==> src/rtl/gpio_in_ctl_pkg.sv <==
// Shared definitions for the conditioned GPIO input port: register indices,
// reset constants and the pending/edge update helpers.
package gpio_in_ctl_pkg;

  typedef enum logic [1:0] {
    GPI_DATA = 2'd0,
    GPI_PEND = 2'd1,
    GPI_MASK = 2'd2,
    GPI_EDGE = 2'd3
  } gpi_reg_e;

  localparam logic [7:0] EDGE_RST  = 8'hFF;
  localparam logic [7:0] BYTE_ZERO = 8'h00;

  // Select rising or falling transitions of the debounced level per bit.
  function automatic logic [7:0] edge_events(input logic [7:0] db_cur,
                                             input logic [7:0] db_nxt,
                                             input logic [7:0] edg);
    logic [7:0] chg;
    chg = db_cur ^ db_nxt;
    return (chg & db_nxt & edg) | (chg & ~db_nxt & ~edg);
  endfunction

  // W1C clear first, then OR in new events so a same-cycle event is never lost.
  function automatic logic [7:0] pend_next(input logic [7:0] pnd,
                                           input logic [7:0] ev,
                                           input logic [7:0] clr);
    return (pnd & ~clr) | ev;
  endfunction

endpackage

==> src/rtl/gpio_in_ctl_if.sv <==
// CPU-side register bus of the GPIO input port, including the level IRQ.
interface gpio_in_ctl_if;
  logic       cs;
  logic       we;
  logic [1:0] addr;
  logic [7:0] din;
  logic [7:0] dout;
  logic       irq;

  modport master (output cs, we, addr, din, input dout, irq);
  modport slave  (input cs, we, addr, din, output dout, irq);
endinterface

==> src/rtl/gpio_in_debounce.sv <==
// One input bit: 2-FF synchroniser, tick-driven debounce counter and the clean
// level flop. db_nxt exposes the level the flop takes on the coming edge.
module gpio_in_debounce #(
  parameter int DB_CNT = 4
) (
  input  logic clk,
  input  logic reset,
  input  logic tick,
  input  logic pin,
  output logic db,
  output logic db_nxt
);

  localparam logic [3:0] CNT_LAST = 4'(DB_CNT - 1);

  logic       sync1_r;
  logic       sync2_r;
  logic [3:0] cnt_r;
  logic [3:0] cnt_nxt_s;
  logic       db_r;
  logic       db_nxt_s;

  // Debounce decision, evaluated only on prescaler ticks.
  always_comb begin
    cnt_nxt_s = cnt_r;
    db_nxt_s  = db_r;
    if (tick) begin
      if (sync2_r == db_r) begin
        cnt_nxt_s = 4'd0;
      end else if (cnt_r == CNT_LAST) begin
        db_nxt_s  = sync2_r;
        cnt_nxt_s = 4'd0;
      end else begin
        cnt_nxt_s = cnt_r + 4'd1;
      end
    end else begin
      cnt_nxt_s = cnt_r;
    end
  end

  // Synchroniser, counter and level state.
  always_ff @(posedge clk or posedge reset) begin
    if (reset) begin
      sync1_r <= 1'b0;
      sync2_r <= 1'b0;
      cnt_r   <= 4'd0;
      db_r    <= 1'b0;
    end else begin
      sync1_r <= pin;
      sync2_r <= sync1_r;
      cnt_r   <= cnt_nxt_s;
      db_r    <= db_nxt_s;
    end
  end

  assign db     = db_r;
  assign db_nxt = db_nxt_s;

endmodule

==> src/rtl/gpio_in_ctl.sv <==
// Conditioned 8-bit input port: shared debounce prescaler, per-bit conditioning,
// edge-to-pending latch, masked level IRQ and the CPU register file.
module gpio_in_ctl
  import gpio_in_ctl_pkg::*;
#(
  parameter int PRESCALE = 1200,
  parameter int DB_CNT   = 4
) (
  input  logic          clk,
  input  logic          reset,
  input  logic [7:0]    gpio_i,
  gpio_in_ctl_if.slave  bus
);

  localparam logic [15:0] PRE_LAST = 16'(PRESCALE - 1);

  logic [15:0] pre_r;
  logic [15:0] pre_nxt_s;
  logic        tick_s;
  logic [7:0]  db_s;
  logic [7:0]  db_nxt_s;
  logic [7:0]  ev_s;
  logic [7:0]  pnd_r;
  logic [7:0]  msk_r;
  logic [7:0]  edg_r;
  logic [7:0]  clr_s;
  logic [7:0]  msk_nxt_s;
  logic [7:0]  edg_nxt_s;
  logic [7:0]  rd_data_s;
  logic        rd_s;
  logic        wr_s;

  // Free-running prescaler; tick marks the wrap cycle.
  always_comb begin
    tick_s = (pre_r == PRE_LAST);
    if (tick_s) begin
      pre_nxt_s = 16'd0;
    end else begin
      pre_nxt_s = pre_r + 16'd1;
    end
  end

  for (genvar g = 0; g < 8; g++) begin : g_bit
    gpio_in_debounce #(.DB_CNT(DB_CNT)) u_db (
      .clk    (clk),
      .reset  (reset),
      .tick   (tick_s),
      .pin    (gpio_i[g]),
      .db     (db_s[g]),
      .db_nxt (db_nxt_s[g])
    );
  end

  // Register decode; events are taken from the level change happening this edge.
  always_comb begin
    rd_s      = bus.cs & ~bus.we;
    wr_s      = bus.cs & bus.we;
    ev_s      = edge_events(db_s, db_nxt_s, edg_r);
    clr_s     = BYTE_ZERO;
    msk_nxt_s = msk_r;
    edg_nxt_s = edg_r;
    rd_data_s = BYTE_ZERO;
    case (gpi_reg_e'(bus.addr))
      GPI_DATA: rd_data_s = db_s;
      GPI_PEND: begin
        rd_data_s = pnd_r;
        if (wr_s) begin
          clr_s = bus.din;
        end else begin
          clr_s = BYTE_ZERO;
        end
      end
      GPI_MASK: begin
        rd_data_s = msk_r;
        if (wr_s) begin
          msk_nxt_s = bus.din;
        end else begin
          msk_nxt_s = msk_r;
        end
      end
      GPI_EDGE: begin
        rd_data_s = edg_r;
        if (wr_s) begin
          edg_nxt_s = bus.din;
        end else begin
          edg_nxt_s = edg_r;
        end
      end
      default: rd_data_s = BYTE_ZERO;
    endcase
  end

  // Control registers, read data and IRQ.
  always_ff @(posedge clk or posedge reset) begin
    if (reset) begin
      pre_r    <= 16'd0;
      pnd_r    <= BYTE_ZERO;
      msk_r    <= BYTE_ZERO;
      edg_r    <= EDGE_RST;
      bus.dout <= BYTE_ZERO;
      bus.irq  <= 1'b0;
    end else begin
      pre_r   <= pre_nxt_s;
      pnd_r   <= pend_next(pnd_r, ev_s, clr_s);
      msk_r   <= msk_nxt_s;
      edg_r   <= edg_nxt_s;
      bus.irq <= |(pnd_r & msk_r);
      if (rd_s) begin
        bus.dout <= rd_data_s;
      end else begin
        bus.dout <= bus.dout;
      end
    end
  end

endmodule

==> src/flat_wrapper.sv <==
// flat-port wrapper written by rule: the top's interface ports become plain ports
module gpio_in_ctl_flat import gpio_in_ctl_pkg::*;
#(
  parameter int PRESCALE = 1200,
  parameter int DB_CNT   = 4
)
  (clk, reset, gpio_i, bus_cs, bus_we, bus_addr, bus_din, bus_dout, bus_irq);
  gpio_in_ctl_if bus_i ();
  input  logic clk;
  input  logic reset;
  input  logic [7:0] gpio_i;
  input wire logic [$bits(bus_i.cs)-1:0] bus_cs;
  input wire logic [$bits(bus_i.we)-1:0] bus_we;
  input wire logic [$bits(bus_i.addr)-1:0] bus_addr;
  input wire logic [$bits(bus_i.din)-1:0] bus_din;
  output wire logic [$bits(bus_i.dout)-1:0] bus_dout;
  output wire logic [$bits(bus_i.irq)-1:0] bus_irq;
  assign bus_i.cs = bus_cs;
  assign bus_i.we = bus_we;
  assign bus_i.addr = bus_addr;
  assign bus_i.din = bus_din;
  assign bus_dout = bus_i.dout;
  assign bus_irq = bus_i.irq;
  gpio_in_ctl #(.PRESCALE(PRESCALE), .DB_CNT(DB_CNT)) u_core (.clk(clk), .reset(reset), .gpio_i(gpio_i), .bus(bus_i));
endmodule
==> config.mk <==
export PLATFORM = asap7
export DESIGN_NAME = gpio_in_ctl_flat
export DESIGN_NICKNAME = d
export VERILOG_FILES = /design/src/rtl/gpio_in_ctl_pkg.sv /design/src/rtl/gpio_in_ctl_if.sv /design/src/rtl/gpio_in_debounce.sv /design/src/rtl/gpio_in_ctl.sv /design/src/flat_wrapper.sv
export SDC_FILE = /design/constraint.sdc
export NUM_CORES = 1
export LEC_CHECK = 0
export BUFFER_PORTS_ARGS = -buffer_cell BUFx2_ASAP7_75t_R
export CAP_MARGIN = 20
export CORE_MARGIN = 1
export CORE_UTILIZATION = 47
export CORNER = TC
export DETAILED_ROUTE_END_ITERATION = 10
export PLACE_DENSITY = 0.66
export SETUP_SLACK_MARGIN = 40.0
export SLEW_MARGIN = 20
export SYNTH_ARGS = -nofsm -noshare
export SYNTH_HDL_FRONTEND = slang
export SYNTH_HIERARCHICAL = 1
export SYNTH_MINIMUM_KEEP_SIZE = 0
export SYNTH_SLANG_ARGS = --single-unit
==> constraint.sdc <==
# times in ps, capacitances in fF
create_clock -name clk -period 1465 [get_ports clk]
set_clock_uncertainty 15 [all_clocks]
set_input_delay 73.25 -clock clk [delete_from_list [all_inputs] [get_ports clk]]
set_output_delay 73.25 -clock clk [all_outputs]
set_load 3 [all_outputs]
==> results of run 1 <==
final timing paths:
path                                                         from                                        end  slack (ps)  cells after the start
setup / recovery                       u_core/pre_r[11]$_DFF_PP0_                  u_core/pnd_r[5]$_DFF_PP0_         966                     10
max in group asynchronous                                   reset                u_core/edg_r[7]$_DFFE_PP1P_        1280                      2
hold reg to reg            u_core/g_bit[6].u_db/sync1_r$_DFF_PP0_     u_core/g_bit[6].u_db/sync2_r$_DFF_PP0_          30                      1
hold / removal                                         bus_din[5]                u_core/edg_r[5]$_DFFE_PP1P_          12                      2
min in group asynchronous                                   reset  u_core/g_bit[1].u_db/cnt_r[2]$_DFFE_PP0P_          15                      2
setup reg to reg                       u_core/pre_r[11]$_DFF_PP0_                  u_core/pnd_r[5]$_DFF_PP0_         966                     10
sequential cells by signal, summed over array words and instances (netlist names), 8 cells and up:
signal,count
u_core/msk_r,8
u_core/g_bit.u_db/db,8
u_core/bus.dout,8
u_core/g_bit.u_db/sync1_r,8
u_core/edg_r,8
u_core/pnd_r,8
u_core/pre_r,16
u_core/g_bit.u_db/cnt_r,32
u_core/g_bit.u_db/sync2_r,8
synth_stat cells:
master       count  share of area, %
INVx4            8              0.87
TIEHIx1          9              0.49
BUFx2            9              0.81
OR4x1           13               1.6
NOR2x1          24               2.6
OA31x2           5               1.4
OR3x1            4              0.43
AND2x2          25               2.7
OA21x2          32               4.1
AO31x2          16               4.6
AND5x1           9               1.3
OAI21x1          4              0.58
AND4x1           3              0.38
AND3x1          13               1.4
AO21x1          35               3.8
XOR2x2           7               1.4
AO221x1          8               1.4
OA211x2         11               1.6
AO21x2           8               1.0
AOI21x1         13               1.9
NAND2x1         30               3.3
OAI22x1          9               1.6
OR5x1           19               2.8
AND4x2           8               1.2
DFFASRHQNx1    105                49
INVx1           89               4.8
XOR2x1           8               1.7
XNOR2x2          4              0.80
power by group:
part | internal, W | switching [W]
registers | 0.0000644 | 0.00000538
logic | 0.0000121 | 0.0000132
clock network | 0.0000165 | 0.0000306
total | 0.0000930 | 0.0000491
area by class of cell:
type | count | area (um2) | area share [%]
clock buffers | 10 | 1.12 | 1.22
clock inverters | 6 | 0.612 | 0.665
inverters | 97 | 4.61 | 5.00
multi-input cells | 308 | 35.1 | 38.1
flip-flops and latches | 105 | 39.8 | 43.2
well taps | 96 | 2.80 | 3.04
tie cells | 105 | 4.59 | 4.99
repair buffers | 47 | 3.44 | 3.74
critical path, cell delays in order (launching register included):
cell and delay [ps]:
DFFASRHQNx1 83, AND4x1 38, AND5x1 42, AND3x1 26
BUFx3 71, AND5x1 72, AOI21x1 16, INVx1 12
AND3x1 24, AO21x1 16, AO21x1 15
kinds of logic (layout without fill, tap and decap cells):
kind of cell | Yosys count | count (layout) | share of synthesized area (%)
AND/OR/NAND/NOR | 148 | 148 | 17.7
AO/OA/AOI/OAI | 141 | 141 | 22.0
buffers and inverters | 106 | 160 | 6.52
flip-flops | 105 | 105 | 49.4
XOR/XNOR | 19 | 19 | 3.93
other | 9 | 105 | 0.489
what timing repair did:
| item | CTS | global route |
|---|---|---|
| setup buffers | 0 | 0 |
| hold endpoints to repair | 8 | 1 |
| hold buffers | 15 | 1 |
metal layers:
layer  GRT usage, %  wire [um]  share of wire, %  vias to the layer above
M7                0          0                 0                        -
M6                0          0                 0                        0
M5             2.26         33               2.5                        0
M4             2.11         92               6.8                       28
M3             15.1        676                50                      232
M2             17.1        542                40                     2987
M1                -          -                 -                     1989
stage by stage:
stage | worst slack [ps] | utilization [%] | hold slack (ps)
2_1_floorplan | 986 | - | 31.6
3_3_place_gp | 998 | 52.9 | 31.7
3_5_place_dp | 993 | 52.9 | 31.9
4_1_cts | 985 | 54.6 | 0.218
5_1_grt | 957 | 54.6 | 5.72
6_report | 966 | 54.6 | 11.8
==> metrics.md, run 1 <==
| Metric | Value |
|---|---|
| Status | `finished, final reports clean` |
| Worst vdd ir | `0.616 mV` |
| CTS clk-pin slew, worst paths | `33 ps` |
| Final setup viols | `0` |
| Crit path capture type | `register` |
| First-pass GRT wire length | `2.23 mm` |
| Cell count after synthesis | `528` |
| DR DRC count | `0` |
| Yosys warning count | `41` |
| Filler-free cell count of the finished design | `774` |
| Library cells used by synthesis | `28` |
| Synthesized cell area | `80.6 um2` |
| DIE HEIGHT | `15.1 um` |
| Worst EP required | `1502 ps` |
| Most frequent cells in the layout | `DFFASRHQNx1, TIEHIx1, INVx1, BUFx2, AO21x1` |
| CTS max path bufs | `2` |
| Pwr Total | `0.000142 W` |
| WS Path Type | `reg2reg` |
| Filler Cell Count | `868` |
| Number of nets in the layout | `695` |
| Sequential-to-total area share from yosys stat | `49.4%` |
| I/O pin count | `31` |
| Vias in the first global route | `4792` |
| Crit-path max FO | `52` |
| Share of layout cells above drive strength 1 | `27.7%` |
| Die area | `228 um2` |
| Worst endpoint data arrival time | `536 ps` |
| Worst-Skew Late Latency | `69 ps` |
| CTS tree | `done` |
| Minimum clock period | `499 ps` |
| Starting Density | `47.8%` |
| First-pass detailed-route iteration total | `4` |
| Pwr/cell area | `1540 mW/mm2` |
| Root buffer cell | `BUFx4` |
| CTS Buf Count | `9` |
| Port bufs | `30` |
| # diodes | `0` |
| Global Route Usage Sum | `7.47%` |
| DP Wirelength | `967 um` |
| Grt ovf | `0` |
| Final hold vios | `0` |
| Post-DR wirelength/cell | `1.74 um` |
| Vias | `5236` |
| Fmax achieved | `2010 MHz` |
| Die width | `15.1 um` |
| Max Slew Vio Count | `0` |
| WL final | `1.34 mm` |
| Resized cells post-CTS | `0` |
| Design Area, Final | `92.1 um2` |
| RSZ-0062 raised after global routing | `false` |
| CTS sink cnt | `105` |
| Core Footprint | `169 um2` |
| Layout area overhead | `14.3%` |
| Worst Tran Pin Value | `256 ps` |
| Dpl cells | `742` |
| Row Count | `48` |
| Max Cap Viol | `0` |
| H-tree Lvls | `3` |
| Leak | `62.0 nW` |
| Rel. slew slack | `20.1%` |
| Worst min path class | `in2reg` |
| Final period util | `34.0%` |
| Avg Synthesized Cell Area | `0.153 um2` |
| Largest net degree at the start of global routing | `53` |
| Vias per cell | `6.76` |
| Register bit total from synthesis | `105` |
| Placed cell area | `89.2 um2` |
| Placer Congestion | `0.570` |
| Setup TNS | `0 ps` |
| Antenna viol nets, final | `0` |
| Starting DRT DRC Count | `153` |
| Critical Path Source Type | `register` |
(Power assumes the default switching activity.)
==> run 2, diff against run 1 <==
- clock period: 1465 -> 500 ps (I/O delays scaled with it)
==> metrics.md, run 2 (synthesis results as in run 1) <==
| Metric | Value |
|---|---|
| Crit-path max FO | `52 (unchanged)` |
| Max Cap Viol | `0 (unchanged)` |
| Most frequent cells in the layout | `BUFx2, DFFASRHQNx1, TIEHIx1, INVx1, AO21x1` |
| First-pass detailed-route iteration total | `4 (unchanged)` |
| H-tree Lvls | `3 (unchanged)` |
| Top reg by flops | `u_core/g_bit.u_db/cnt_r` |
| Design Area, Final | `97.2 um2 (+5.5%)` |
| Crit path capture type | `register` |
| M4 usage | `2.58% (+0.47 points)` |
| Grt ovf | `0 (unchanged)` |
| DP Wirelength | `990 um (+2.3%)` |
| Pwr Total | `0.000428 W (+200%)` |
| First-pass GRT wire length | `2.36 mm (+6.1%)` |
| Core Footprint | `169 um2 (unchanged)` |
| Vias in the first global route | `5234 (+9.2%)` |
| Flop2flop setup slack | `56 ps (-911 ps)` |
| Placer Congestion | `0.565 (-0.83%)` |
| Max Slew Vio Count | `0 (unchanged)` |
| Clk pwr share | `32.2% (-1.0 points)` |
| RSZ-0062 raised after global routing | `false` |
| Seq pwr share | `47.7% (-1.4 points)` |
| Filler-free cell count of the finished design | `836 (+8.0%)` |
| Sw Share | `34.3% (-0.23 points)` |
| Largest regs | `u_core/g_bit.u_db/cnt_r: 32 flops, u_core/pre_r: 16 flops` |
| Leak | `67.0 nW (+8.1%)` |
| Post-CTS Setup Inserts | `0 (unchanged)` |
| Share of layout cells above drive strength 1 | `33.8% (+6.1 points)` |
| CTS max path bufs | `2 (unchanged)` |
| Antenna viol nets, final | `0 (unchanged)` |
| Vias per cell | `6.65 (-1.7%)` |
| DIE HEIGHT | `15.1 um (unchanged)` |
| CTS Buf Count | `9 (unchanged)` |
| Worst vdd ir | `1.64 mV (+170%)` |
| Starting Density | `47.8% (unchanged)` |
| DR DRC count | `0 (unchanged)` |
| Final hold vios | `0 (unchanged)` |
| Die width | `15.1 um (unchanged)` |
| I/O pin count | `31 (unchanged)` |
| NetSw | `0.000147 W (+200%)` |
| Final setup viols | `0 (unchanged)` |
| Rel. slew slack | `51.2% (+31 points)` |
| WL final | `1.41 mm (+4.7%)` |
| Worst min path class | `in2async` |
| Worst Tran Pin Value | `156 ps (-99.6 ps)` |
| Vias | `5560 (+6.2%)` |
| Row Count | `48 (unchanged)` |
| Worst R2R Path Depth | `11 (+1)` |
| WS Path Type | `reg2reg` |
| Worst-Skew Late Latency | `69 ps (about the same)` |
| Fmax achieved | `2250 MHz (+12%)` |
| Largest net degree at the start of global routing | `53 (unchanged)` |
| Worst EP required | `551 ps (-951 ps)` |
| CTS sink cnt | `105 (unchanged)` |
| Layout area overhead | `20.6%` |
| M2 GRT Util | `17.7% (+0.66 points)` |
| Most Used Layer, Global Route | `M2` |
| Pwr/cell area | `4410 mW/mm2 (+190%)` |
| Minimum clock period | `444 ps (-54.2 ps)` |
| Crit Reg-Reg Endpoint | `u_core/pnd_r[3]$_DFF_PP0_` |
| CTS tree | `done` |
| Int Pwr | `0.000281 W (+200%)` |
| Post-DR wirelength/cell | `1.68 um (-3.1%)` |
| Placed cell area | `89.2 um2 (about the same)` |
| Final period util | `88.9% (+55 points)` |
| # diodes | `0 (unchanged)` |
| Dpl cells | `742 (unchanged)` |
| Status | `finished, final reports clean` |
| Filler Cell Count | `877 (+1.0%)` |
| Number of nets in the layout | `757 (+8.9%)` |
| Root buffer cell | `BUFx4` |
| Most common cell after layout, fill and taps aside | `BUFx2` |
| M3 usage | `16.5% (+1.4 points)` |
| Critical Path Source Type | `register` |
| Starting DRT DRC Count | `151 (-1.3%)` |
| Origin of the critical flop-to-flop path | `u_core/pre_r[11]$_DFF_PP0_` |
| Global Route Usage Sum | `7.90% (+0.43 points)` |
| Port bufs | `30 (unchanged)` |
| Worst endpoint data arrival time | `496 ps (-40 ps)` |
| Setup TNS | `0 ps (unchanged)` |
| Die area | `228 um2 (unchanged)` |
| CTS clk-pin slew, worst paths | `33 ps (about the same)` |
| Comb pwr share | `20.1% (+2.3 points)` |
| Max FFs per register | `32 (unchanged)` |
-- run 2: changes by cell type in the layout (fill, tap and decap cells not counted), sizes merged --
cell and change:
BUF +62, CKINVDC +1, INV -1
-- run 2: how the worst max path moves through the flow --
stage | startpoint | endpoint | slack (ps) | cells past startpoint
2_1_floorplan | u_core/pre_r[11]$_DFF_PP0_ | u_core/pnd_r[3]$_DFF_PP0_ | 63 | 10
3_5_place_dp | u_core/pre_r[11]$_DFF_PP0_ | u_core/pnd_r[3]$_DFF_PP0_ | 79 | 11
6_report | u_core/pre_r[11]$_DFF_PP0_ | u_core/pnd_r[3]$_DFF_PP0_ | 56 | 11
3_3_place_gp | u_core/pre_r[11]$_DFF_PP0_ | u_core/pnd_r[3]$_DFF_PP0_ | 79 | 11
4_1_cts | u_core/pre_r[11]$_DFF_PP0_ | u_core/pnd_r[1]$_DFF_PP0_ | 72 | 11
5_1_grt | u_core/pre_r[11]$_DFF_PP0_ | u_core/pnd_r[3]$_DFF_PP0_ | 49 | 11
-- run 2: repair_timing --
action                    4_1_cts  5_1_grt
hold buffers                   67        9
hold endpoints to repair       96       23
resized for setup               0        0
-- run 2: per-layer routing --
| metal | part of all wire (%) | wire, um | vias to the layer above |
|---|---|---|---|
| M1 | - | - | 2112 |
| M2 | 38 | 539 | 3177 |
| M3 | 52 | 735 | 249 |
| M4 | 7.7 | 108 | 22 |
| M5 | 1.7 | 24 | 0 |
| M6 | 0 | 0 | 0 |
| M7 | 0 | 0 | - |
-- run 2: final cells by class --
| type | instances | area, um2 | area share [%] |
|---|---|---|---|
| well taps | 96 | 2.80 | 2.88 |
| inverters | 97 | 4.61 | 4.74 |
| clock buffers | 10 | 1.12 | 1.16 |
| clock inverters | 6 | 0.802 | 0.825 |
| repair buffers | 109 | 8.34 | 8.58 |
| flip-flops and latches | 105 | 39.8 | 41.0 |
| tie cells | 105 | 4.59 | 4.73 |
| multi-input cells | 308 | 35.1 | 36.1 |
-- run 2: worst max-delay path, stage by stage (launching register included) --
cell,delay [ps]
DFFASRHQNx1,82
AND4x1,38
AND5x1,42
AND3x1,29
BUFx6f,45
INVx4,23
OR5x1,45
AOI21x1,19
INVx1,11
AND3x1,17
AO21x1,22
AO21x1,21
-- run 2: power groups by stage --
stage | logic, W | clock network [W] | registers [W]
CTS | 0.0000836 | 0.000141 | 0.000204
global route | 0.0000912 | 0.000149 | 0.000205
global placement | 0.0000711 | 0 | 0.000210
detailed placement | 0.0000721 | 0 | 0.000210
floorplan | 0.0000585 | 0 | 0.000208
finish | 0.0000861 | 0.000138 | 0.000204
-- run 2: metrics by stage --
| step | hold slack (ps) | util, % | worst slack [ps] |
|---|---|---|---|
| final | 3.90 | 57.6 | 55.6 |
| after detailed placement | 15.5 | 52.9 | 79.0 |
| after global routing | 0.452 | 57.6 | 49.2 |
| after floorplan | -0.376 | - | 63.0 |
| after global placement | 15.4 | 52.9 | 79.2 |
| after CTS | 0.420 | 57.0 | 72.5 |
==> run 3, diff against run 2 <==
- clock period: 500 -> 520 ps (I/O delays scaled with it)
==> metrics.md, run 3 (synthesis results as in run 1) <==
| Metric | Value |
|---|---|
| # diodes | `0 (unchanged)` |
| Setup ws final | `57.7 ps (+2.16 ps)` |
| Flop2flop setup slack | `58 ps (+2 ps)` |
| Dpl ws | `94.4 ps (+15.4 ps)` |
| Layout area overhead | `19.0%` |
| First-pass GRT wire length | `2.30 mm (-2.9%)` |
| Hold slack final | `3.83 ps (-0.0659 ps)` |
| WS Path Type | `reg2reg` |
| Vias | `5427 (-2.4%)` |
| Number of nets in the layout | `746 (-1.5%)` |
| Critical Path Source Type | `register` |
| Worst endpoint data arrival time | `511 ps (+15 ps)` |
| Root buffer cell | `BUFx4` |
| M3 WL post-DR | `689 um (-6.3%)` |
| Vias in the first global route | `5064 (-3.2%)` |
| Largest regs | `u_core/g_bit.u_db/cnt_r: 32 flops, u_core/pre_r: 16 flops` |
| Status | `finished, final reports clean` |
| Core Footprint | `169 um2 (unchanged)` |
| Rel. slew slack | `28.8% (-22 points)` |
| Final setup viols | `0 (unchanged)` |
| Global Route Usage Sum | `7.67% (-0.23 points)` |
| Pwr/cell area | `4280 mW/mm2 (-3.0%)` |
| Most frequent cells in the layout | `DFFASRHQNx1, TIEHIx1, BUFx2, INVx1, AO21x1` |
| Worst vdd ir | `1.47 mV (-10%)` |
| Leak | `65.7 nW (-1.9%)` |
| WL final | `1.37 mm (-2.8%)` |
| CP Launch Point | `u_core/pre_r[11]$_DFF_PP0_` |
| Max Slew Vio Count | `0 (unchanged)` |
| Final Core Density | `56.8% (-0.77 points)` |
| RSZ-0062 raised after global routing | `false` |
| Minimum clock period | `462 ps (+17.8 ps)` |
| Largest net degree at the start of global routing | `53 (unchanged)` |
| Design Area, Final | `95.9 um2 (-1.3%)` |
| Vias per cell | `6.58 (-1.1%)` |
| Critical path cell sequence | `AND4x1 > AND5x1 > AND3x1 > BUFx6f > INVx4 > OR5x1 > AOI21x1 > INVx1 > AND3x1 > AO21x1 > AO21x1` |
| Fmax achieved | `2160 MHz (-3.9%)` |
| Max FFs per register | `32 (unchanged)` |
| DIE HEIGHT | `15.1 um (unchanged)` |
| Worst R2R Path Depth | `11 (unchanged)` |
| Share of layout cells above drive strength 1 | `32.8% (-1.0 points)` |
| First-pass detailed-route iteration total | `4 (unchanged)` |
| I/O pin count | `31 (unchanged)` |
| Setup TNS | `0 ps (unchanged)` |
| Starting Density | `47.8% (unchanged)` |
| CTS max path bufs | `2 (unchanged)` |
| Worst Setup EP | `u_core/pnd_r[5]$_DFF_PP0_` |
| Worst min path class | `in2async` |
| Crit Reg-Reg Endpoint | `u_core/pnd_r[5]$_DFF_PP0_` |
| Worst-Skew Late Latency | `67 ps (-2 ps)` |
| H-tree Lvls | `3 (unchanged)` |
| CTS Buf Count | `9 (unchanged)` |
| DP Wirelength | `981 um (-0.91%)` |
| Cell family with the largest share of critical-path delay | `simple AND/OR/NAND/NOR gates` |
| Max Cap Viol | `0 (unchanged)` |
| Origin of the critical flop-to-flop path | `u_core/pre_r[11]$_DFF_PP0_` |
| Row Count | `48 (unchanged)` |
| Worst EP required | `569 ps (+17 ps)` |
| Post-DR wirelength/cell | `1.66 um (-1.5%)` |
| Grt ovf | `0 (unchanged)` |
| Crit path capture type | `register` |
| Top reg by flops | `u_core/g_bit.u_db/cnt_r` |
| Post-CTS Setup Inserts | `0 (unchanged)` |
| Starting DRT DRC Count | `138 (-8.6%)` |
| WP depth | `11 (unchanged)` |
| Crit-path max FO | `52 (unchanged)` |
| CP max stage delay | `82 ps (about the same)` |
| Die area | `228 um2 (unchanged)` |
| Final period util | `88.9% (about the same)` |
| Placer Congestion | `0.560 (-0.85%)` |
| Wl on M2 | `547 um (+1.5%)` |
| CTS sink cnt | `105 (unchanged)` |
| Port bufs | `30 (unchanged)` |
| Final hold vios | `0 (unchanged)` |
| Worst Tran Pin Value | `228 ps (+71.9 ps)` |
| DR DRC count | `0 (unchanged)` |
| WL M4 | `101 um (-6.5%)` |
| Crit path max-delay cell type | `DFFASRHQNx1` |
| CTS clk-pin slew, worst paths | `31 ps (-2 ps)` |
| Antenna viol nets, final | `0 (unchanged)` |
| CTS tree | `done` |
| Die width | `15.1 um (unchanged)` |
| CP bufs+invs | `3 (unchanged)` |
| Placed cell area | `89.2 um2 (unchanged)` |
-- run 3: cell types whose count changed in the layout (fill, tap and decap cells not counted), sizes merged --
cell,change
BUF,-10
CKINVDC,-1
-- run 3: what timing repair did --
| action | CTS | global route |
|---|---|---|
| hold endpoints to repair | 96 | 0 |
| gates resized for setup | 0 | 0 |
| hold buffers | 67 | 0 |
-- run 3: worst min-delay path by stage --
stage / startpoint / endpoint / slack [ps] / cells after the start
floorplan: gpio_i[0] / u_core/g_bit[0].u_db/sync1_r$_DFF_PP0_ / 0.6 / 0
global placement: gpio_i[0] / u_core/g_bit[0].u_db/sync1_r$_DFF_PP0_ / 16 / 1
detailed placement: gpio_i[6] / u_core/g_bit[6].u_db/sync1_r$_DFF_PP0_ / 16 / 1
CTS: bus_cs / u_core/bus.dout[1]$_DFFE_PP0P_ / 3 / 4
global route: gpio_i[4] / u_core/g_bit[4].u_db/sync1_r$_DFF_PP0_ / 0.8 / 5
finish: reset / u_core/g_bit[2].u_db/cnt_r[3]$_DFFE_PP0P_ / 4 / 4
-- run 3: per-stage QoR --
step | cells | power [W]
2_1_floorplan | 624 | 0.000256
3_3_place_gp | 742 | 0.000270
3_5_place_dp | 742 | 0.000271
4_1_cts | 825 | 0.000412
5_1_grt | 825 | 0.000425
6_report | 825 | 0.000410
-- run 3: final cells by class --
type                            instances  area, um2
Clock buffer                           11       1.30
Clock inverter                          5      0.452
Fill cell                             905       72.8
Inverter                               97       4.61
Multi-Input combinational cell        308       35.1
Sequential cell                       105       39.8
Tap cell                               96       2.80
Tie cell                              105       4.59
Timing Repair Buffer                   98       7.22
-- run 3: worst register-to-register path, stage delays in order (launching register included) --
cell and delay, ps:
DFFASRHQNx1 82, AND4x1 38, AND5x1 42, AND3x1 29, BUFx6f 35, INVx4 83
OR5x1 47, AOI21x1 19, INVx1 11, AND3x1 17, AO21x1 21, AO21x1 21
-- run 3: per-layer routing --
metal	vias up	GRT usage (%)	part of all wire, %
M1	2093	-	-
M2	3052	18.1	40
M3	254	15.4	50
M4	28	1.98	7.4
M5	0	2.08	2.0
M6	0	0	0
M7	-	0	0
-- run 3: report_power, final --
part / total [W] / internal [W] / switching (W)
logic: 0.0000802 / 0.0000409 / 0.0000393
clock network: 0.000133 / 0.0000508 / 0.0000823
registers: 0.000197 / 0.000181 / 0.0000151
